--- src/rtl/instr_fetch_unit_if.sv ---
// Fetch-unit bus bundle: PC handshake, instruction-memory port and decode queue head.
// master = fetch unit side, slave = surrounding pipeline/memory side.
interface instr_fetch_unit_if #(
  parameter int ADDR_W = 16,
  parameter int DATA_W = 32
);
  logic [ADDR_W-1:0] PcAddress;
  logic              PcAdvance;
  logic              Flush;
  logic [ADDR_W-1:0] MemAddr;
  logic              MemReq;
  logic              MemAck;
  logic [DATA_W-1:0] MemData;
  logic [DATA_W-1:0] InstrOut;
  logic [ADDR_W-1:0] InstrPc;
  logic              InstrValid;
  logic              DecodeReady;

  modport master (
    input  PcAddress, Flush, MemAck, MemData, DecodeReady,
    output PcAdvance, MemAddr, MemReq, InstrOut, InstrPc, InstrValid
  );

  modport slave (
    output PcAddress, Flush, MemAck, MemData, DecodeReady,
    input  PcAdvance, MemAddr, MemReq, InstrOut, InstrPc, InstrValid
  );
endinterface

--- src/rtl/instr_fetch_unit.sv ---
// Single-outstanding instruction fetcher feeding a 2-entry {pc, instr} queue; ack-to-valid is one edge.
// New fetches stall while the queue is full or a request is in flight; Flush empties the queue.
module instr_fetch_unit #(
  parameter int ADDR_W = 16,
  parameter int DATA_W = 32
) (
  input  logic                  clock,
  input  logic                  reset,
  instr_fetch_unit_if.master    bus
);
  localparam logic [1:0] IDLE = 2'd0;
  localparam logic [1:0] WAIT = 2'd1;
  localparam logic [1:0] DROP = 2'd2;

  logic [1:0]        state;
  logic [1:0]        count;
  logic              mem_req;
  logic [ADDR_W-1:0] mem_addr;
  logic [ADDR_W-1:0] addr0, addr1;
  logic [DATA_W-1:0] data0, data1;
  logic              advance;
  logic              push;
  logic              pop;

  assign advance = (state == IDLE) && (count < 2'd2) && !bus.Flush && reset;
  assign push    = (state == WAIT) && bus.MemAck && !bus.Flush;
  assign pop     = (count != 2'd0) && bus.DecodeReady;

  assign bus.PcAdvance  = advance;
  assign bus.MemAddr    = mem_addr;
  assign bus.MemReq     = mem_req;
  assign bus.InstrOut   = data0;
  assign bus.InstrPc    = addr0;
  assign bus.InstrValid = (count != 2'd0);

  always_ff @(posedge clock) begin
    if (!reset) begin
      state    <= IDLE;
      mem_req  <= 1'b0;
      mem_addr <= '0;
    end else begin
      case (state)
        IDLE: begin
          if (advance) begin
            mem_addr <= bus.PcAddress;
            mem_req  <= 1'b1;
            state    <= WAIT;
          end
        end
        WAIT: begin
          // An ack always closes the request; Flush only decides whether its data is kept.
          if (bus.MemAck) begin
            mem_req <= 1'b0;
            state   <= IDLE;
          end else if (bus.Flush) begin
            state <= DROP;
          end
        end
        DROP: begin
          if (bus.MemAck) begin
            mem_req <= 1'b0;
            state   <= IDLE;
          end
        end
        default: begin
          mem_req <= 1'b0;
          state   <= IDLE;
        end
      endcase
    end
  end

  // Entry 0 is always the head; pops shift entry 1 down.
  always_ff @(posedge clock) begin
    if (!reset) begin
      count <= 2'd0;
      addr0 <= '0;
      addr1 <= '0;
      data0 <= '0;
      data1 <= '0;
    end else if (bus.Flush) begin
      count <= 2'd0;
    end else begin
      count <= count + {1'b0, push} - {1'b0, pop};
      case ({push, pop})
        2'b10: begin
          if (count == 2'd0) begin
            addr0 <= mem_addr;
            data0 <= bus.MemData;
          end else begin
            addr1 <= mem_addr;
            data1 <= bus.MemData;
          end
        end
        2'b01: begin
          addr0 <= addr1;
          data0 <= data1;
        end
        2'b11: begin
          if (count == 2'd1) begin
            addr0 <= mem_addr;
            data0 <= bus.MemData;
          end else begin
            addr0 <= addr1;
            data0 <= data1;
            addr1 <= mem_addr;
            data1 <= bus.MemData;
          end
        end
        default: ;
      endcase
    end
  end
endmodule

--- src/flat_wrapper.sv ---
// flat-port wrapper written by rule: the top's interface ports become plain ports
module instr_fetch_unit_flat 
#(
  parameter int ADDR_W = 16,
  parameter int DATA_W = 32
)
  (clock, reset, bus_PcAddress, bus_Flush, bus_MemAck, bus_MemData, bus_DecodeReady, bus_PcAdvance, bus_MemAddr, bus_MemReq, bus_InstrOut, bus_InstrPc, bus_InstrValid);
  instr_fetch_unit_if #(.ADDR_W(ADDR_W), .DATA_W(DATA_W)) bus_i ();
  input  logic clock;
  input  logic reset;
  input wire logic [$bits(bus_i.PcAddress)-1:0] bus_PcAddress;
  input wire logic [$bits(bus_i.Flush)-1:0] bus_Flush;
  input wire logic [$bits(bus_i.MemAck)-1:0] bus_MemAck;
  input wire logic [$bits(bus_i.MemData)-1:0] bus_MemData;
  input wire logic [$bits(bus_i.DecodeReady)-1:0] bus_DecodeReady;
  output wire logic [$bits(bus_i.PcAdvance)-1:0] bus_PcAdvance;
  output wire logic [$bits(bus_i.MemAddr)-1:0] bus_MemAddr;
  output wire logic [$bits(bus_i.MemReq)-1:0] bus_MemReq;
  output wire logic [$bits(bus_i.InstrOut)-1:0] bus_InstrOut;
  output wire logic [$bits(bus_i.InstrPc)-1:0] bus_InstrPc;
  output wire logic [$bits(bus_i.InstrValid)-1:0] bus_InstrValid;
  assign bus_i.PcAddress = bus_PcAddress;
  assign bus_i.Flush = bus_Flush;
  assign bus_i.MemAck = bus_MemAck;
  assign bus_i.MemData = bus_MemData;
  assign bus_i.DecodeReady = bus_DecodeReady;
  assign bus_PcAdvance = bus_i.PcAdvance;
  assign bus_MemAddr = bus_i.MemAddr;
  assign bus_MemReq = bus_i.MemReq;
  assign bus_InstrOut = bus_i.InstrOut;
  assign bus_InstrPc = bus_i.InstrPc;
  assign bus_InstrValid = bus_i.InstrValid;
  instr_fetch_unit #(.ADDR_W(ADDR_W), .DATA_W(DATA_W)) u_core (.clock(clock), .reset(reset), .bus(bus_i));
endmodule
--- config.mk ---
export PLATFORM = ihp-sg13g2
export DESIGN_NAME = instr_fetch_unit_flat
export DESIGN_NICKNAME = d
export VERILOG_FILES = /design/src/rtl/instr_fetch_unit_if.sv /design/src/rtl/instr_fetch_unit.sv /design/src/flat_wrapper.sv
export SDC_FILE = /design/constraint.sdc
export NUM_CORES = 1
export LEC_CHECK = 0
export ABC_AREA = 1
export BUFFER_PORTS_ARGS = -buffer_cell sg13g2_buf_1
export CORE_UTILIZATION = 30
export CTS_BUF_LIST = sg13g2_buf_4
export CTS_CLUSTER_SIZE = 8
export DETAILED_ROUTE_END_ITERATION = 8
export SLEW_MARGIN = 0
export SYNTH_ARGS = -nofsm -noshare
export SYNTH_HDL_FRONTEND = slang
export SYNTH_SLANG_ARGS = --single-unit
export TNS_END_PERCENT = 30
--- constraint.sdc ---
create_clock -name clock -period 2.2 [get_ports clock]
set_input_delay 0.33 -clock clock [delete_from_list [all_inputs] [get_ports clock]]
set_output_delay 0.33 -clock clock [all_outputs]
set_load 0.02 [all_outputs]
==> impl_metrics.json, run 1 <==
{
  "status": "finished, violations left",
  "drv_fanout": 1,
  "fin_skew_ns": 0.00917,
  "drv_slew": 0,
  "antenna_found_initial": 0,
  "hold_viol": 0,
  "clock-sinks": 117,
  "cp_max_fo": 8,
  "cts_buffers": 49,
  "areaGrowthSynthToFinish_pct": 19.4,
  "multi_input_area_sq_mm": 0.00461,
  "gp_congestion": 0.516,
  "htreeDepth": 5,
  "rsz0062_at_grt": "no",
  "rows": 51,
  "critPathKind": "reg2reg",
  "cts_setup_buffers": 0,
  "grt_pass1_vias": 5627,
  "io_buffers": 119,
  "synth-seq-cells": 117,
  "cts_root_buf": "buf_4",
  "vias": 5191,
  "postSynthAreaPerCell_sq_um": 15.5,
  "tightest_slew_ns": 0.212,
  "final_nets": 1115,
  "routed_via_density": 4.85,
  "worstHoldPathCells": 3,
  "synth_comb_area_leader": "simple AND/OR/NAND/NOR gates",
  "hp-start": "bus_PcAddress[6]",
  "cts.repair.resized": 0,
  "worstPathRequired_ns": 2.47,
  "drive_gt1_frac": 0.152,
  "cp-end-kind": "register",
  "period_minus_slack_ns": 1.44,
  "pin_count": 120,
  "reg2reg_from": "u_core.state[0]",
  "netlist_area_sq_mm": 0.0116,
  "place_area_sq_mm": 0.0131,
  "tapCellCount": 0,
  "ant_nets": 0,
  "grt_overflow": 0,
  "cpPeakStageDelay_ns": 0.21,
  "n_fill_cell": 2534,
  "drcViolationCount": 0,
  "crit_buf_inv": 3,
  "die_h_um": 232,
  "avgRoutedWirePerCell_um": 22.1,
  "clock_latency_ns": 0.39,
  "r2r-end": "u_core.bus.InstrPc[15]",
  "slew_headroom": 0.916,
  "die_w_um": 232,
  "drt_iter0_drc": 197,
  "p_per_area_mw_per_mm2": 339,
  "setup_viol": 0,
  "startpoint_type": "register",
  "min_to": "u_core.bus.MemAddr[6]",
  "routed_wl_um": 23700,
  "synth_seq_area_share": 0.494,
  "crit_family": "simple AND/OR/NAND/NOR gates",
  "regArea_sq_mm": 0.00573,
  "grt_usage": 0.0603,
  "coreArea_sq_mm": 0.0378,
  "min_path_type": "in2reg",
  "reg2regPathDepth": 9,
  "ir_drop_v": 0.00526,
  "synthCells": 748,
  "crit_slowest_cell": "dfrbpq_1",
  "cts_hold_buf": 0,
  "synthSimpleGateAreaFrac": 0.286,
  "cts_tree": "done",
  "synth_mux_area_frac": 0,
  "clk_pin_slew_ns": 0.04,
  "synth_xor_area_frac": 0,
  "synth_compound_area_frac": 0.111,
  "grt_pass1_wl_um": 37900,
  "postLayoutCellArea_sq_mm": 0.0139,
  "cp.arrival_ns": 1.71,
  "dp_hpwl_um": 18400,
  "synth_cell_types": 21,
  "finalCritPeriodShare": 0.654,
  "violations": "fanout limit",
  "initial_utilization": 0.307,
  "grt_max_degree": 17,
  "n_antenna_cell": 0,
  "cap_violations": 0,
  "fp.dieArea_sq_mm": 0.0537,
  "setup-tns-final_ns": 0,
  "reg2reg_setup_slack_ns": 0.76,
  "ys.warnings.count": 1,
  "first_pass_iters": 4,
  "cts.path.max_buffers": 3,
  "crit_cells": 9,
  "path_cells": "inv_2 -> nor2_2 -> nand3_1 -> nand2_2 -> buf_1 -> buf_1 -> nand2_1 -> nor2b_1 -> nor2b_1",
  "leakage_nw": 1530,
  "achievable-frequency_mhz": 695
}
[worst max path at each step]
stage / start / endpoint / slack (ns)
finish: u_core.state[0] / u_core.bus.InstrPc[15] / 0.76
global placement: bus_DecodeReady / u_core.bus.InstrOut[2] / 0.63
CTS: u_core.count[1] / u_core.bus.InstrPc[15] / 0.74
floorplan: reset / bus_PcAdvance / 0.97
detailed placement: bus_DecodeReady / u_core.bus.InstrPc[15] / 0.58
global route: u_core.count[1] / u_core.bus.InstrOut[1] / 0.57
[Yosys cell counts]
library cell | count | area (sq um)
buf_8 | 19 | 448
buf_2 | 10 | 90.7
nor2_2 | 4 | 43.5
inv_2 | 3 | 21.8
buf_4 | 11 | 160
nand2_1 | 87 | 631
and2_1 | 1 | 9.07
nand3_1 | 69 | 626
buf_1 | 15 | 109
nor3_1 | 1 | 9.07
nor2_1 | 100 | 726
o21ai_1 | 65 | 590
nor2b_2 | 40 | 508
a21oi_2 | 39 | 566
nor2b_1 | 56 | 508
buf_16 | 1 | 45.4
tiehi | 1 | 7.26
a21oi_1 | 15 | 136
dfrbpq_1 | 117 | 5730
nand2_2 | 24 | 261
inv_1 | 70 | 381
[sequential cells by signal, indices dropped and copies added, names as in the netlist]
| register | flops |
|---|---|
| u_core.count | 2 |
| u_core.data1 | 32 |
| u_core.bus.InstrOut | 32 |
| u_core.bus.MemAddr | 16 |
| u_core.bus.InstrPc | 16 |
| u_core.addr1 | 16 |
| u_core.bus.MemReq | 1 |
| u_core.state | 2 |
[worst register-to-register path: cells and delay by family, from the launching register on]
family        cells  stage delay [ns]
simple gates      6             0.68
flops             1             0.21
buf+inv           3             0.43
[area by class of cell]
class / instances / share of cell area
flip-flops and latches: 117 / 0.414
multi-input cells: 501 / 0.333
repair buffers: 203 / 0.107
tie cells: 117 / 0.0613
clock buffers: 49 / 0.0513
inverters: 73 / 0.0291
clock inverters: 11 / 0.00432
[cell families (layout without fill, tap and decap cells)]
logic type / after synthesis / count (layout)
AOI/OAI and AO/OA: 119 / 119
buffers and inverters: 129 / 336
DFF: 117 / 117
other: 1 / 117
and+or+nand+nor: 382 / 382
[layout by cell type, fill, tap and decap left out]
master	n
buf_1	199
dfrbpq_1	117
tiehi	117
nor2_1	100
nand2_1	87
inv_1	81
nand3_1	69
o21ai_1	65
nor2b_1	56
buf_4	50
nor2b_2	40
a21oi_2	39
nand2_2	24
a21oi_1	15
nor2_2	4
inv_2	3
buf_2	3
nor3_1	1
and2_1	1
[through the flow]
step | power [mW] | utilization | hold WS, ns | setup slack (ns) | std cells
3_5_place_dp | 3.29 | 0.346 | 0.281 | 0.577 | 1011
5_1_grt | 4.89 | 0.366 | 0.0842 | 0.574 | 1071
2_1_floorplan | 3.19 | - | 0.266 | 0.966 | 864
6_report | 4.70 | 0.366 | 0.120 | 0.762 | 1071
4_1_cts | 4.74 | 0.366 | 0.0882 | 0.738 | 1071
3_3_place_gp | 3.28 | 0.346 | 0.276 | 0.632 | 1011
[where the power goes]
group	internal [mW]	switching (mW)
sequential	2.94	0.0285
combinational	0.114	0.170
clock	0.825	0.617
[layer usage]
metal	track usage	routed length (um)
Metal4	0	101
Metal5	0	0
Metal3	0.0987	10900
Metal2	0.148	12700
Note: power is estimated with default switching activity, not from simulation.
==> inputs of run 2 (changes only) <==
==> constraint.sdc (replaced) <==
create_clock -name clock -period 1.31 [get_ports clock]
set_input_delay 0.1965 -clock clock [delete_from_list [all_inputs] [get_ports clock]]
set_output_delay 0.1965 -clock clock [all_outputs]
set_load 0.02 [all_outputs]
==> run 2 against run 1 <==
Compared with the run above: the flow still finishes with violations (fanout limit); wire length barely moved; sequential power increased by 68%; die area did not move.
==> impl_metrics.json, run 2 (synthesis gave the netlist of run 1 again) <==
{
  "finalCritPeriodShare": 0.921,
  "drive_gt1_frac": 0.182,
  "p_clk_frac": 0.304,
  "critPathKind": "reg2out",
  "hold_viol": 0,
  "p_per_area_mw_per_mm2": 547,
  "achievable-frequency_mhz": 829,
  "final_nets": 1145,
  "vias": 5337,
  "grt_max_degree": 17,
  "period_minus_slack_ns": 1.21,
  "fp.dieArea_sq_mm": 0.0537,
  "areaGrowthSynthToFinish_pct": 24.6,
  "intPower_mw": 6.56,
  "dr_wl_metal4_um": 137,
  "first_pass_iters": 4,
  "min_path_type": "in2reg",
  "die_w_um": 232,
  "p_switching_mw": 1.36,
  "startpoint_type": "register",
  "tightest_slew_ns": 0.215,
  "clk_pin_slew_ns": 0.04,
  "tapCellCount": 0,
  "pin_count": 120,
  "grt_usage": 0.0603,
  "ant_nets": 0,
  "cts_tree": "done",
  "grt_pass1_wl_um": 37800,
  "status": "finished, violations left",
  "dpl_worst_slack_ns": 0.0256,
  "cts_root_buf": "buf_4",
  "cp_max_fo": 5,
  "drcViolationCount": 0,
  "violations": "fanout limit",
  "cts.path.max_buffers": 3,
  "coreArea_sq_mm": 0.0378,
  "maxUsedRoutingLayer": "Metal4",
  "setup_viol": 0,
  "place_inst": 1020,
  "worstPathRequired_ns": 1.11,
  "routed_via_density": 4.85,
  "io_buffers": 119,
  "power_frac_seq": 0.630,
  "drv_slew": 0,
  "gp_congestion": 0.512,
  "setup_slack_ns": 0.103,
  "die_h_um": 232,
  "cp.arrival_ns": 1.01,
  "rows": 51,
  "cp-end-kind": "primary output",
  "antenna_found_initial": 0,
  "routed_wl_um": 23700,
  "wl_metal3_um": 11000,
  "drv_fanout": 1,
  "grt_overflow": 0,
  "p_sw_frac": 0.172,
  "slew_headroom": 0.914,
  "avgRoutedWirePerCell_um": 21.5,
  "cts_buffers": 49,
  "layout_commonest_cell": "buf_1",
  "n_antenna_cell": 0,
  "leakage_nw": 1510,
  "grt_pass1_vias": 5754,
  "clock_latency_ns": 0.38,
  "ir_drop_v": 0.00596,
  "drt_iter0_drc": 252,
  "htreeDepth": 5,
  "power_mw": 7.91,
  "clock-sinks": 117,
  "fin_skew_ns": 0.00958,
  "fin_cells": 1101,
  "power_frac_comb": 0.066,
  "mostFrequentLayoutCells": "buf_1, tiehi, dfrbpq_1",
  "wl_metal2_um": 12500,
  "dp_hpwl_um": 18100,
  "initial_utilization": 0.307,
  "cap_violations": 0
}
## run 2: cell types whose count changed in the layout (fill, tap and decap cells not counted), moves of 2 or more
cell	before	now
buf_4	50	57
buf_1	199	181
dfrbpq_1	117	115
dfrbpq_2	0	2
buf_8	0	9
buf_2	3	19
dlygate4sd3_1	0	16
## run 2: cell type report
cell class              count  area, sq um
clock inverters            11         59.9
flip-flops and latches    117         5740
tie cells                 117          849
multi-input cells         501         4630
clock buffers              49          711
inverters                  73          403
repair buffers            233         2080
fillers                  2491        23400
## run 2: routing by layer
metal   track usage  up-vias
Metal4            0        0
Metal3        0.100       32
Metal5            0        -
Metal1            -     3026
Metal2        0.145     2279
## run 2: timing repair
action / CTS / global route
hold buffers: 16 / 0
hold endpoints to repair: 16 / 0
pin swaps: 0 / 3
endpoints found under the setup margin: 1 / 38
resized for setup: 2 / 15
setup buffers: 0 / 5
## run 2: final timing paths
kind | cells after the start | to | from | slack (ns)
hold reg to reg | 2 | u_core.data1[26] | u_core.data1[26] | 0.29
setup / recovery | 5 | bus_PcAdvance | u_core.state[0] | 0.10
hold / removal | 3 | u_core.data1[26] | bus_MemData[26] | 0.05
setup reg to reg | 9 | u_core.bus.InstrPc[14] | u_core.state[0] | 0.11
## run 2: worst max-delay path: stages, from the launching register on
cell	delay, ns
dfrbpq_1	0.21
nor3_2	0.11
nand2_2	0.08
buf_8	0.09
inv_1	0.04
buf_2	0.10
## run 2: through the flow
stage | instance area (sq um) | TNS, ns | util | hold slack [ns]
after floorplan | 12500 | 0 | - | 0.266
after global placement | 13300 | 0 | 0.352 | 0.276
after detailed placement | 13300 | 0 | 0.352 | 0.279
after CTS | 14400 | 0 | 0.379 | 0.0236
after global routing | 14500 | -0.00229 | 0.382 | 0.00848
final | 14500 | 0 | 0.382 | 0.0458
## run 2: power by group through the flow
stage          Combinational [mW]  Clock [mW]  Sequential (mW)
5_1_grt                     0.587        2.66             4.99
4_1_cts                     0.519        2.47             4.99
3_3_place_gp                0.484           0             5.04
2_1_floorplan               0.292           0             5.07
3_5_place_dp                0.488           0             5.04
6_report                    0.526        2.40             4.99
==> inputs of run 3 (changes only) <==
--- a/config.mk
+++ b/config.mk
@@ -7,6 +7,7 @@
 export LEC_CHECK = 0
 export ABC_AREA = 1
 export BUFFER_PORTS_ARGS = -buffer_cell sg13g2_buf_1
+export CORE_ASPECT_RATIO = 1.25
 export CORE_UTILIZATION = 30
 export CTS_BUF_LIST = sg13g2_buf_4
 export CTS_CLUSTER_SIZE = 8
==> run 3 against run 2 <==
Compared with the run above: first-iteration DRC count shrank 17%; critical path depth is the same; non-clock buffer count grew 9; core utilization grew 0.33 points; cell area grew 0.87%; the flow still finishes with violations (fanout limit); clock skew grew 0.0026 ns; critical endpoint unchanged; sequential share of layout area shrank 0.37 points; fmax grew 1.2%; combinational power grew 2%; register-to-register slack gained 0.02 ns; clock power is essentially flat; die area grew 0.16%.
==> impl_metrics.json, run 3 (synthesis gave the netlist of run 1 again) <==
{
  "crit_buf_inv": 3,
  "slew_headroom": 0.917,
  "avgRoutedWirePerCell_um": 21.3,
  "setup_viol": 0,
  "rows": 57,
  "grt_pass1_vias": 5601,
  "clk_pin_slew_ns": 0.04,
  "die_h_um": 255,
  "status": "finished, violations left",
  "cts_tree": "done",
  "final_nets": 1154,
  "drv_slew": 0,
  "clock_latency_ns": 0.39,
  "grt_pass1_wl_um": 37200,
  "drv_fanout": 1,
  "tapCellCount": 0,
  "rsz0062_at_grt": "no",
  "n_antenna_cell": 0,
  "startpoint_type": "register",
  "tightest_slew_ns": 0.209,
  "io_buffers": 119,
  "drive_gt1_frac": 0.182,
  "cp.arrival_ns": 1.00,
  "cts_buffers": 49,
  "cpPeakStageDelay_ns": 0.21,
  "clock-sinks": 117,
  "regArea_sq_mm": 0.00573,
  "crit_slowest_cell": "dfrbpq_1",
  "p_per_area_mw_per_mm2": 542,
  "ant_nets": 0,
  "initial_utilization": 0.307,
  "finalCritPeriodShare": 0.911,
  "grt_usage": 0.0602,
  "fp.dieArea_sq_mm": 0.0538,
  "drcViolationCount": 0,
  "grt_overflow": 0,
  "cp_max_fo": 6,
  "htreeDepth": 5,
  "period_minus_slack_ns": 1.19,
  "routed_via_density": 4.86,
  "grt_max_degree": 17,
  "drt_iter0_drc": 208,
  "dp_hpwl_um": 18100,
  "hold_ws_ns": 0.0494,
  "mostFrequentLayoutCells": "buf_1, dfrbpq_1, tiehi",
  "n_fill_cell": 2440,
  "crit_family": "flip-flops",
  "gp_congestion": 0.506,
  "antenna_found_initial": 0,
  "hold_viol": 0,
  "pin_count": 120,
  "fin_skew_ns": 0.0122,
  "cts_root_buf": "buf_4",
  "die_w_um": 211,
  "achievable-frequency_mhz": 838,
  "setup-tns-final_ns": 0,
  "coreArea_sq_mm": 0.0379,
  "vias": 5393,
  "first_pass_iters": 4,
  "postLayoutCellArea_sq_mm": 0.0146,
  "cts.path.max_buffers": 3,
  "areaGrowthSynthToFinish_pct": 25.6,
  "worstPathRequired_ns": 1.11,
  "place_area_sq_mm": 0.0134,
  "place_inst": 1023,
  "layout_commonest_cell": "buf_1",
  "cap_violations": 0,
  "fin_cells": 1110,
  "critPathKind": "reg2out",
  "ir_drop_v": 0.0107,
  "path_cells": "nor3_2 -> nand2_2 -> buf_8 -> inv_1 -> buf_2",
  "multi_input_area_sq_mm": 0.00462,
  "min_path_type": "in2reg",
  "violations": "fanout limit",
  "utilization": 0.385,
  "routed_wl_um": 23700,
  "leakage_nw": 1510,
  "cp-end-kind": "primary output"
}
run 3: area by class of cell:
cell class | instances | share of cell area
inverters | 73 | 0.0276
multi-input cells | 501 | 0.317
clock inverters | 11 | 0.00410
clock buffers | 49 | 0.0488
flip-flops and latches | 117 | 0.393
repair buffers | 242 | 0.151
tie cells | 117 | 0.0582
run 3: what timing repair did:
action / 4_1_cts / 5_1_grt
pin swaps: 0 / 3
gates resized for setup: 1 / 4
endpoints found under the setup margin: 1 / 20
setup buffers: 0 / 6
hold buffers: 15 / 6
endpoints found under the hold margin: 15 / 6
run 3: where the power goes:
group	switching [mW]	total, mW	internal (mW)
combinational	0.296	0.535	0.239
clock	0.999	2.38	1.38
sequential	0.0506	4.99	4.94
run 3: through the flow:
| step | setup slack, ns | power, mW |
|---|---|---|
| global placement | 0.0923 | 5.52 |
| finish | 0.117 | 7.91 |
| CTS | 0.0294 | 7.95 |
| global route | 0.000112 | 8.24 |
| detailed placement | 0.0585 | 5.53 |
| floorplan | 0.343 | 5.36 |
run 3: path summary, 6_finish.rpt:
path	cells past startpoint	end	from	slack (ns)
setup reg to reg	8	u_core.bus.InstrOut[13]	u_core.state[0]	0.13
hold reg to reg	2	u_core.data1[28]	u_core.data1[28]	0.29
setup / recovery	5	bus_PcAdvance	u_core.state[1]	0.12
hold / removal	3	u_core.data1[25]	bus_MemData[25]	0.05
run 3: worst reg2reg max path: cells and delay by family, from the launching register on:
family	cells	stage delay [ns]
simple gates	6	0.58
flops	1	0.22
buf+inv	2	0.27
run 3: layer usage:
layer | track usage | wire length (um) | up-vias
Metal1 | - | - | 3046
Metal2 | 0.156 | 13500 | 2283
Metal3 | 0.0911 | 9810 | 64
Metal4 | 0.000984 | 377 | 0
Metal5 | 0 | 0 | -
